===== src/rtl/demux_feed_seq_if.sv =====
// demux_feed_seq_if: handshake input side and demux drive side of the feeder
interface demux_feed_seq_if #(parameter int CW = 8);
  logic [3:0] in_data;
  logic [2:0] in_ch;
  logic in_valid;
  logic in_ready;
  logic auto_rr;
  logic [3:0] A;
  logic [2:0] S;
  logic C4;
  logic busy;
  logic [CW-1:0] fifo_count;
  modport master(output in_data, in_ch, in_valid, auto_rr, input in_ready, A, S, C4, busy, fifo_count);
  modport slave(input in_data, in_ch, in_valid, auto_rr, output in_ready, A, S, C4, busy, fifo_count);
endinterface


===== src/rtl/demux_feed_seq.sv =====
// demux_feed_seq: FIFO-buffered feeder holding each word on A/S with C4=1 for DWELL cycles.
// Optional sticky overflow flag (ovf/ovf_clr) when DEMUX_FEED_SEQ_OVF_EN is defined.
module demux_feed_seq #(
  parameter int DEPTH = 4,
  parameter int DWELL = 1,
  parameter int CW = 8
) (
  input logic clk,
  input logic rst,
`ifdef DEMUX_FEED_SEQ_OVF_EN
  input logic ovf_clr,
  output logic ovf,
`endif
  demux_feed_seq_if.slave bus
);
  localparam int AW = $clog2(DEPTH);
  localparam logic [0:0] IDLE = 1'b0, DRIVE = 1'b1;
  logic [6:0] mem [DEPTH];
  logic [AW-1:0] wp, rp;
  logic [CW-1:0] count, dwell;
  logic [0:0] state;
  logic [3:0] a;
  logic [2:0] s, rr;
  logic push, pop;
  assign bus.in_ready = count < CW'(DEPTH);
  assign push = bus.in_valid & bus.in_ready;
  // pop either from idle or exactly when the current word's dwell expires
  assign pop = (count != 0) & (state == IDLE | dwell == 0);
  assign bus.A = a;
  assign bus.S = s;
  assign bus.C4 = state == DRIVE;
  assign bus.busy = state == DRIVE | count != 0;
  assign bus.fifo_count = count;
  always_ff @(posedge clk)
    if (push) mem[wp] <= {bus.in_ch, bus.in_data};
  always_ff @(posedge clk) begin
    if (rst) begin
      wp <= '0;
      rp <= '0;
      count <= '0;
      dwell <= '0;
      state <= IDLE;
      a <= '0;
      s <= '0;
      rr <= '0;
    end else begin
      if (push) wp <= wp + 1'b1;
      if (pop) rp <= rp + 1'b1;
      count <= count + CW'(push) - CW'(pop);
      if (pop) begin
        state <= DRIVE;
        a <= mem[rp][3:0];
        s <= bus.auto_rr ? rr : mem[rp][6:4];
        dwell <= CW'(DWELL - 1);
        if (bus.auto_rr) rr <= rr + 3'd1;
      end else if (state == DRIVE) begin
        if (dwell != 0) dwell <= dwell - 1'b1;
        else begin
          state <= IDLE;
          a <= '0;
        end
      end
    end
  end
`ifdef DEMUX_FEED_SEQ_OVF_EN
  always_ff @(posedge clk)
    ovf <= rst ? 1'b0 : (bus.in_valid & ~bus.in_ready) ? 1'b1 : ovf_clr ? 1'b0 : ovf;
`endif
endmodule


===== src/flat_wrapper.sv =====
// flat-port wrapper written by rule: the top's interface ports become plain ports
module demux_feed_seq_flat 
#(
  parameter int DEPTH = 4,
  parameter int DWELL = 1,
  parameter int CW = 8
)
  (clk, rst, bus_in_data, bus_in_ch, bus_in_valid, bus_auto_rr, bus_in_ready, bus_A, bus_S, bus_C4, bus_busy, bus_fifo_count);
  demux_feed_seq_if #(.CW(CW)) bus_i ();
  input logic clk;
  input logic rst;
  input wire logic [$bits(bus_i.in_data)-1:0] bus_in_data;
  input wire logic [$bits(bus_i.in_ch)-1:0] bus_in_ch;
  input wire logic [$bits(bus_i.in_valid)-1:0] bus_in_valid;
  input wire logic [$bits(bus_i.auto_rr)-1:0] bus_auto_rr;
  output wire logic [$bits(bus_i.in_ready)-1:0] bus_in_ready;
  output wire logic [$bits(bus_i.A)-1:0] bus_A;
  output wire logic [$bits(bus_i.S)-1:0] bus_S;
  output wire logic [$bits(bus_i.C4)-1:0] bus_C4;
  output wire logic [$bits(bus_i.busy)-1:0] bus_busy;
  output wire logic [$bits(bus_i.fifo_count)-1:0] bus_fifo_count;
  assign bus_i.in_data = bus_in_data;
  assign bus_i.in_ch = bus_in_ch;
  assign bus_i.in_valid = bus_in_valid;
  assign bus_i.auto_rr = bus_auto_rr;
  assign bus_in_ready = bus_i.in_ready;
  assign bus_A = bus_i.A;
  assign bus_S = bus_i.S;
  assign bus_C4 = bus_i.C4;
  assign bus_busy = bus_i.busy;
  assign bus_fifo_count = bus_i.fifo_count;
  demux_feed_seq #(.DEPTH(DEPTH), .DWELL(DWELL), .CW(CW)) u_core (.clk(clk), .rst(rst), .bus(bus_i));
endmodule

===== config.mk =====
export PLATFORM = asap7
export DESIGN_NAME = demux_feed_seq_flat
export DESIGN_NICKNAME = d
export VERILOG_FILES = /design/src/rtl/demux_feed_seq_if.sv /design/src/rtl/demux_feed_seq.sv /design/src/flat_wrapper.sv
export SDC_FILE = /design/constraint.sdc
export NUM_CORES = 1
export LEC_CHECK = 0
export ABC_AREA = 1
export BUFFER_PORTS_ARGS = -buffer_cell BUFx2_ASAP7_75t_R
export CORE_ASPECT_RATIO = 0.5
export CORE_UTILIZATION = 55
export CORNER = BC
export DETAILED_ROUTE_END_ITERATION = 6
export GPL_ROUTABILITY_DRIVEN = 1
export PLACE_DENSITY = 0.78
export SYNTH_ARGS = -nofsm -noshare
export SYNTH_HDL_FRONTEND = slang
export SYNTH_SLANG_ARGS = --single-unit

===== constraint.sdc =====
# times in ps, capacitances in fF
create_clock -name clk -period 540 [get_ports clk]
set_input_delay 54 -clock clk [delete_from_list [all_inputs] [get_ports clk]]
set_output_delay 54 -clock clk [all_outputs]
set_load 3 [all_outputs]

==> reports/results.ini, run 1 <==
[cts]
numCtsBuffers=9
clkLatencyLatePin_ps=46
path_clk_slew_ps=16
cts_max_level=3
post_cts_hold_buffer_count=0
cts_tree=built
root_buffer=BUFx4
clockBufferDepth=2
post-cts-setup-buffers=0
cts_resized=0
clock-sinks=61

[final_layout]
fillers=409
final_cells=457
diodes=0
drive_above_1_share=0.229
area_growth_pct=8.40
final_core_util=0.631
fin_nets=419

[die]
die_area_um2=129
die_y_um=8.55
std_cell_rows=23
core_area_um2=81.2
fp.dieW_um=15.1
top_level_ports=29
start_util=0.582

[place]
finalWeightedCongestion=0.551
dp_cells=442
dp_hpwl_um=586
port_buffers=28

[global_routing]
grt_max_degree=26
grt_first_pass_wirelength_um=1320
grt_use_total=0.0776
grt_pass1_vias=3010
grt-ovfl-total=0

[synthesis]
syn_area_per_cell_um2=0.123
yosys.area.top_type=DFFHQNx1
synth_cells=385
netlist_area_um2=47.2
ys.flop_type=DFFHQNx1
yosysTopAreaCellShare=0.377
yosysUniqueCellTypes=27
yosysSeqAreaShare=0.377
synth_area_leaders=DFFHQNx1, NAND2x1, AO21x1
syn_nets=397
ys_warn_count=1
async_flop_share=0
synth_top_cells_by_count=DFFHQNx1, NAND2x1, AO21x1
yosys_register_bits=61

[worst_setup_path]
regToRegEndpoint=u_core.bus.fifo_count[6]$_SDFF_PP0_
max_stage_delay_ps=52
cp-end-kind=register
r2r_setup_slack_ps=240
reg2reg_from=u_core.dwell[0]$_SDFFE_PP0P_
crit_chain=NAND2x2, NOR2x2, AOI21x1, NOR3x1, OAI21x1, FAx1, INVx1, NOR2x1, AND2x2, AOI21x1, NAND2x1, AOI21x1
arrival_ps=335
crit_start=u_core.dwell[0]$_SDFFE_PP0P_
crit_type=register to register
worstRegToRegCells=12
crit_required_ps=575
critPathSlowestCell=DFFHQNx1
start_kind=register
cpMostUsedCell=AOI21x1
crit_fanout=15

[power_and_ir_drop]
ir_drop_uv=6960
p_total_uw=889
power_density_nw_per_um2=17400
leakage_nw=31.4

[route]
num_vias=3111
drc=0
drtIter0Drc=133
viasPerCell=6.81
m3_length_um=385
wirelength_um=799
drt-pass1-iter-count=4
wl_m4_um=63
wl_per_cell_um=1.75
ant_nets=0
m2Wirelength_um=323

[sta]
maxSlewViolCount=0
whs_ps=22.9
relSlewSlack=0.631
rsz0062_at_grt=false
timing.final.crit_period_ps=300
fmax_ghz=3.33
hold_violations=0
fin_worst_skew_ps=2.72
setup_tns_ps=0
period_share=0.556
setup-violations-final=0
tightest_slew_ps=118

[min_path]
hold_path_startpoint=bus_in_ch[2]
worstHoldPathType=input port to register
hold_end=u_core.mem[2][6]$_DFFE_PP_
hold-path-cell-count=2

[flow_run]
drv_cap=0

[status]
status=completed

[worst max-delay path by stage]
| stage | endpoint | slack [ps] | cells past startpoint |
|---|---|---|---|
| 3_3_place_gp | u_core.bus.fifo_count[4]$_SDFF_PP0_ | 248 | 11 |
| 4_1_cts | u_core.bus.fifo_count[6]$_SDFF_PP0_ | 240 | 12 |
| 5_1_grt | u_core.bus.fifo_count[6]$_SDFF_PP0_ | 226 | 12 |
| 2_1_floorplan | u_core.bus.fifo_count[4]$_SDFF_PP0_ | 268 | 13 |
| 6_report | u_core.bus.fifo_count[6]$_SDFF_PP0_ | 240 | 12 |
| 3_5_place_dp | u_core.bus.fifo_count[4]$_SDFF_PP0_ | 240 | 11 |
[registers in the layout, summed over array words and instances (netlist names), named ones only]
| register | count |
|---|---|
| u_core.wp | 2 |
| u_core.rp | 2 |
| u_core.dwell | 8 |
| u_core.bus.A | 4 |
| u_core.bus.S | 3 |
| u_core.bus.C4 | 1 |
| u_core.rr | 3 |
| u_core.mem | 28 |
| u_core.bus.fifo_count | 8 |
[cells by family (layout without fill, tap and decap cells)]
kind of cell,after synthesis,count (layout),synth area share
AND/OR/NAND/NOR,156,156,0.312
AO/OA/AOI/OAI,96,96,0.211
buffers and inverters,64,90,0.0719
flip-flops,61,61,0.377
XOR/XNOR,7,7,0.0238
adder cells (fa/ha/maj),1,1,0.00432
[final cells by class]
type	count	area, um^2	area share
multi-input cells	260	26.0	0.509
well taps	46	1.34	0.0262
inverters	47	2.10	0.0410
flip-flops and latches	61	17.8	0.347
clock buffers	13	1.74	0.0339
clock inverters	2	0.146	0.00285
repair buffers	28	2.04	0.0399
[critical path, delay by kind of cell (launching register included)]
kind,cells,cell delay [ps]
AO/OA/AOI/OAI,4,85
buffers and inverters,1,16
adder cells (fa/ha/maj),1,16
flip-flops,1,52
AND/OR/NAND/NOR,6,117
[placed cells by master, fill, tap and decap left out, types with 9 or more instances in the layout]
cell type / synthesis / routed
OA21x2: 11 / 11
AND2x2: 18 / 18
INVx1: 45 / 45
BUFx2: 15 / 28
DFFHQNx1: 61 / 61
BUFx4: 0 / 9
OR4x1: 23 / 23
AO21x1: 47 / 47
NAND2x1: 61 / 61
OAI21x1: 11 / 11
NOR2x1: 28 / 28
AOI21x1: 18 / 18
AND3x1: 11 / 11
[stage by stage]
| step | instance area, um^2 | setup slack, ps |
|---|---|---|
| after floorplan | 47.2 | 268 |
| after global placement | 49.3 | 248 |
| after detailed placement | 49.3 | 240 |
| after CTS | 51.2 | 240 |
| after global routing | 51.2 | 226 |
| final | 51.2 | 240 |
[routing by layer]
layer | global-route usage | vias to the layer above | share of wire
M1 | - | 1300 | -
M2 | 0.175 | 1655 | 0.40
M3 | 0.149 | 126 | 0.48
M4 | 0.0287 | 30 | 0.079
M5 | 0.0259 | 0 | 0.034
M6 | 0 | 0 | 0
M7 | 0 | - | 0
[power by group]
part | leakage, nW | switching, mW | internal (mW) | total, mW
registers | 9.35 | 0.0522 | 0.270 | 0.322
clock network | 1.55 | 0.0628 | 0.0831 | 0.146
logic | 20.5 | 0.236 | 0.184 | 0.421
total | 31.4 | 0.351 | 0.538 | 0.889
Power figures use the tool's default switching activity.
==> run 2, diff against run 1 <==
- CORE_UTILIZATION: 55 -> 54
- PLACE_DENSITY: 0.78 -> 0.8
- clock period: 540 -> 250 ps (I/O delays scaled with it)
==> reports/results.ini, run 2 (same netlist as run 1, synthesis figures left out) <==
[worst_setup_path]
r2r_setup_slack_ps=13  ; -227 ps
worstRegToRegCells=12  ; unchanged
regToRegEndpoint=u_core.bus.fifo_count[4]$_SDFF_PP0_
crit_fanout=4  ; -11
start_kind=register
crit_required_ps=290  ; -284 ps
reg2reg_from=u_core.bus.fifo_count[7]$_SDFF_PP0_
arrival_ps=277  ; -57 ps
cp-end-kind=register
crit_start=u_core.bus.fifo_count[7]$_SDFF_PP0_
crit_type=register to register

[sta]
relSlewSlack=0.655  ; +0.0247
timing.final.crit_period_ps=237  ; -63.1 ps
hold_violations=0  ; unchanged
rsz0062_at_grt=false
fmax_ghz=4.22  ; +27%
period_share=0.948  ; +0.392
setup-violations-final=0  ; unchanged
maxSlewViolCount=0  ; unchanged
tightest_slew_ps=110  ; -7.90 ps
setup_tns_ps=0  ; unchanged
fin_worst_skew_ps=3.12  ; +0.396 ps

[final_layout]
final_cell_area_um2=53.7  ; +4.9%
diodes=0  ; unchanged
final_core_util=0.629  ; -0.00187
drive_above_1_share=0.288  ; +0.0593
largest_reg_flops=28  ; unchanged
area_growth_pct=13.7
regMostFlops=u_core.mem
final_cell_mix=NAND2x1, DFFHQNx1, AO21x1
fin_nets=448  ; +6.9%
final_common_cell=NAND2x1

[power_and_ir_drop]
p_comb_frac=0.517  ; +0.044
leakage_nw=34.2  ; +8.8%
internal_power_mw=1.18  ; +120%
p_sw_frac=0.395  ; about the same
ir_drop_uv=8630  ; +24%
p_total_mw=1.95  ; +120%
power_density_nw_per_um2=36300  ; +110%
p_clk_frac=0.143  ; -0.021
p_seq_frac=0.340  ; -0.023
power.switching_uw=772  ; +120%

[cts]
clkLatencyLatePin_ps=46  ; about the same
clockBufferDepth=2  ; unchanged
cts_tree=built
path_clk_slew_ps=16  ; about the same
clock-sinks=61  ; unchanged
cts_max_level=3  ; unchanged
root_buffer=BUFx4
numCtsBuffers=9  ; unchanged

[die]
die_area_um2=131  ; +1.5%
core_area_um2=85.4  ; +5.2%
die_y_um=8.61  ; +0.71%
fp.dieW_um=15.2  ; +0.80%
std_cell_rows=24  ; +4.3%
start_util=0.553  ; -0.0288
top_level_ports=29  ; unchanged

[route]
wirelength_um=826  ; +3.4%
viasPerCell=6.78  ; -0.36%
num_vias=3317  ; +6.6%
drtIter0Drc=95  ; -29%
wl_per_cell_um=1.69  ; -3.4%
m2Wirelength_um=304  ; -5.9%
dr.max_layer_used=M5
drt-pass1-iter-count=4  ; unchanged
wl_m4_um=83  ; +32%
drc=0  ; unchanged
m3_length_um=413  ; +7.3%
ant_nets=0  ; unchanged

[global_routing]
grt_pass1_vias=3150  ; +4.7%
grt_first_pass_wirelength_um=1400  ; +6.1%
grt_max_degree=24  ; -7.7%
grt_use_total=0.0819  ; +0.00428
grt-ovfl-total=0  ; unchanged

[flow_run]
drv_cap=0  ; unchanged

[place]
port_buffers=28  ; unchanged
placedInstanceArea_um2=51.4  ; +4.2%
finalWeightedCongestion=0.544  ; -1.2%
dp_hpwl_um=616  ; +5.0%

[min_path]
hold_end=u_core.rr[0]$_SDFFE_PP0P_
hold_path_startpoint=bus_auto_rr
worstHoldPathType=input port to register
hold-path-cell-count=3  ; +1

[status]
status=completed

==> run 2: metrics by stage <==
| step | setup slack (ps) | instances | hold WS [ps] |
|---|---|---|---|
| 6_report | 13.1 | 489 | 2.46 |
| 5_1_grt | 4.49 | 489 | 1.58 |
| 4_1_cts | 6.28 | 489 | 2.13 |
| 3_5_place_dp | 2.15 | 466 | 35.9 |
| 3_3_place_gp | 8.08 | 466 | 34.6 |
| 2_1_floorplan | -10.5 | 385 | 30.6 |
==> run 2: worst max-delay path by stage <==
stage	endpoint	slack (ps)	cells after the start
final	u_core.bus.fifo_count[4]$_SDFF_PP0_	13	12
after global routing	u_core.bus.fifo_count[6]$_SDFF_PP0_	4	12
after CTS	u_core.bus.fifo_count[4]$_SDFF_PP0_	6	12
after detailed placement	u_core.bus.fifo_count[4]$_SDFF_PP0_	2	12
after global placement	u_core.bus.fifo_count[4]$_SDFF_PP0_	8	12
after floorplan	u_core.bus.fifo_count[4]$_SDFF_PP0_	-10	13
==> run 2: metal layers <==
layer | vias up | track usage
M6 | 0 | 0
M5 | 0 | 0.0257
M1 | 1358 | -
M7 | - | 0
M4 | 32 | 0.0281
M2 | 1734 | 0.175
M3 | 193 | 0.167
==> run 2: worst max-delay path: stages, from the launching register on <==
cell and delay [ps]:
DFFHQNx1 44, NAND2x1 21, NOR2x1 12, AND2x2 21
NOR3x2 16, OAI21x1 13, FAx1 18, INVx1 14
NOR2x1 13, AND2x2 20, NOR2x1 11, AOI21x1 9
OA21x2 17
==> run 2: what timing repair did <==
item                       4_1_cts  5_1_grt
hold buffers                     7        0
gates resized for setup          0        1
setup buffers                    0        0
hold endpoints to repair        11        0
setup endpoints to repair        0        2
==> run 2: cell type report <==
class,count,area [um^2]
fill,389,31.7
multi-input combinational,260,26.2
sequential,61,17.8
timing repair buffer,57,4.48
inverter,47,2.10
clock buffer,16,1.68
tap,48,1.40
==> run 2: power groups by stage <==
stage | clock, mW | combinational (mW) | sequential (mW)
after floorplan | 0 | 0.835 | 0.671
after global placement | 0 | 0.982 | 0.674
after detailed placement | 0 | 0.996 | 0.676
after CTS | 0.282 | 1.00 | 0.662
after global routing | 0.295 | 1.05 | 0.668
final | 0.280 | 1.01 | 0.663
==> run 3, diff against run 2 <==
- BUFFER_PORTS_ARGS: -buffer_cell BUFx2_ASAP7_75t_R -> default
- CORE_UTILIZATION: 54 -> 55
- DONT_BUFFER_PORTS: default -> 1
- PLACE_DENSITY: 0.8 -> 0.78
==> reports/results.ini, run 3 (same netlist as run 1, synthesis figures left out) <==
[status]
status=completed

[worst_setup_path]
crit_start=u_core.bus.fifo_count[7]$_SDFF_PP0_
cp-end-kind=register
arrival_ps=276  ; about the same
worstRegToRegCells=12  ; unchanged
r2r_setup_slack_ps=13  ; about the same
critPathSlowestCell=DFFHQNx1
max_stage_delay_ps=43  ; about the same
cpMostUsedCell=NOR2x1
crit_chain=NAND2x1, NOR2x1, AND2x2, NOR3x2, OAI21x1, FAx1, INVx1, NOR2x1, AND2x2, NOR2x1, AOI21x1, OA21x2
reg2reg_from=u_core.bus.fifo_count[7]$_SDFF_PP0_
crit_required_ps=289  ; about the same
regToRegEndpoint=u_core.bus.fifo_count[4]$_SDFF_PP0_
crit_fanout=4  ; unchanged
crit_type=register to register
start_kind=register
endpoint=u_core.bus.fifo_count[4]$_SDFF_PP0_

[cts]
root_buffer=BUFx4
clockBufferDepth=2  ; unchanged
numCtsBuffers=9  ; unchanged
clkLatencyLatePin_ps=46  ; about the same
cts_tree=built
path_clk_slew_ps=16  ; about the same
clock-sinks=61  ; unchanged
cts_max_level=3  ; unchanged

[route]
m3_length_um=399  ; -3.4%
num_vias=3258  ; -1.8%
ant_nets=0  ; unchanged
drt-pass1-iter-count=4  ; unchanged
drc=0  ; unchanged
wirelength_um=828  ; +0.24%
wl_per_cell_um=1.76  ; +4.3%
drtIter0Drc=84  ; -12%
viasPerCell=6.93  ; +2.2%
wl_m4_um=91  ; +9.6%
m2Wirelength_um=313  ; +3.0%

[die]
core_area_um2=81.2  ; -5.0%
die_y_um=8.55  ; -0.71%
fp.dieW_um=15.1  ; -0.79%
die_area_um2=129  ; -1.5%
start_util=0.582  ; +0.0288
std_cell_rows=23  ; -4.2%
top_level_ports=29  ; unchanged

[sta]
rsz0062_at_grt=false
relSlewSlack=0.618  ; -0.0370
timing.final.crit_period_ps=237  ; +0.238 ps
period_share=0.949  ; +0.000950
fin_worst_skew_ps=2.63  ; -0.487 ps
fmax_ghz=4.22  ; about the same
hold_violations=0  ; unchanged
tightest_slew_ps=122  ; +11.8 ps
setup-violations-final=0  ; unchanged
maxSlewViolCount=0  ; unchanged

[place]
dp_hpwl_um=593  ; -3.7%
dp_cells=437  ; -6.2%
finalWeightedCongestion=0.579  ; +6.4%
port_buffers=0  ; -100%

[min_path]
worstHoldPathType=input port to register
hold-path-cell-count=3  ; unchanged

[power_and_ir_drop]
leakage_nw=33.7  ; -1.2%
p_total_mw=1.93  ; -1.2%
power_density_nw_per_um2=36800  ; +1.2%
ir_drop_uv=11400  ; +32%

[final_layout]
regMostFlops=u_core.mem
area_growth_pct=11.1
final_cells=470  ; -3.9%
final_common_cell=NAND2x1
fin_nets=431  ; -3.8%
diodes=0  ; unchanged
drive_above_1_share=0.259  ; -0.0285
largest_reg_flops=28  ; unchanged
final_cell_mix=NAND2x1, DFFHQNx1, AO21x1

[global_routing]
grt_max_degree=22  ; -8.3%
grt_use_total=0.0828  ; +0.000916
grt_pass1_vias=3085  ; -2.1%
grt-ovfl-total=0  ; unchanged
grt_first_pass_wirelength_um=1390  ; -0.72%

[flow_run]
drv_cap=0  ; unchanged

[run 3: cell count changes in the layout (fill, tap and decap cells not counted), sizes merged]
| cell | change |
|---|---|
| BUF | -17 |
[run 3: what timing repair did]
item	in CTS	in global routing
endpoints found under the hold margin	46	0
endpoints found under the setup margin	0	2
setup buffers	0	0
gates resized for setup	0	1
hold buffers	17	0
[run 3: power by group]
group          switching (mW)  leakage, nW  internal, mW
sequential             0.0767         9.44         0.584
clock                   0.132         1.30         0.156
combinational           0.556         23.0         0.424
total                   0.764         33.7          1.16
[run 3: final cells by class]
class                      instances  area (um^2)
fill                             424         28.7
inverter                          47         2.10
multi-input combinational        260         26.2
clock buffer                      16         1.72
sequential                        61         17.8
timing repair buffer              40         3.25
tap                               46         1.34
[run 3: worst min-delay path by stage]
stage                                                endpoint      startpoint
after detailed placement  u_core.bus.fifo_count[6]$_SDFF_PP0_             rst
after CTS                           u_core.rr[0]$_SDFFE_PP0P_     bus_auto_rr
after global placement              u_core.rr[1]$_SDFFE_PP0P_             rst
after global routing                u_core.rr[0]$_SDFFE_PP0P_     bus_auto_rr
after floorplan                    u_core.mem[2][0]$_DFFE_PP_  bus_in_data[0]
final                               u_core.rr[0]$_SDFFE_PP0P_     bus_auto_rr
[run 3: per-stage QoR]
stage,util,setup WS [ps],instance area [um^2],setup TNS [ps],hold WS (ps)
after floorplan,-,-10.5,47.4,-10.5,30.6
after global placement,0.608,8.97,49.4,0,20.6
after detailed placement,0.608,4.04,49.4,0,20.8
after CTS,0.645,5.93,52.3,0,2.32
after global routing,0.646,4.01,52.5,0,2.38
final,0.646,12.8,52.5,0,4.08
[run 3: worst max-delay path, delay by kind of cell (launching register included)]
| kind | cells | cell delay, ps |
|---|---|---|
| compound gates | 3 | 38 |
| fa+ha+maj | 1 | 17 |
| buf+inv | 1 | 14 |
| flops | 1 | 43 |
| simple gates | 7 | 115 |
[run 3: layer usage]
layer / track usage / share of wire / vias to the layer above
M6: 0 / 0 / 0
M3: 0.161 / 0.48 / 179
M1: - / - / 1324
M7: 0 / 0 / -
M5: 0.0214 / 0.028 / 0
M4: 0.0379 / 0.11 / 35
M2: 0.183 / 0.38 / 1720
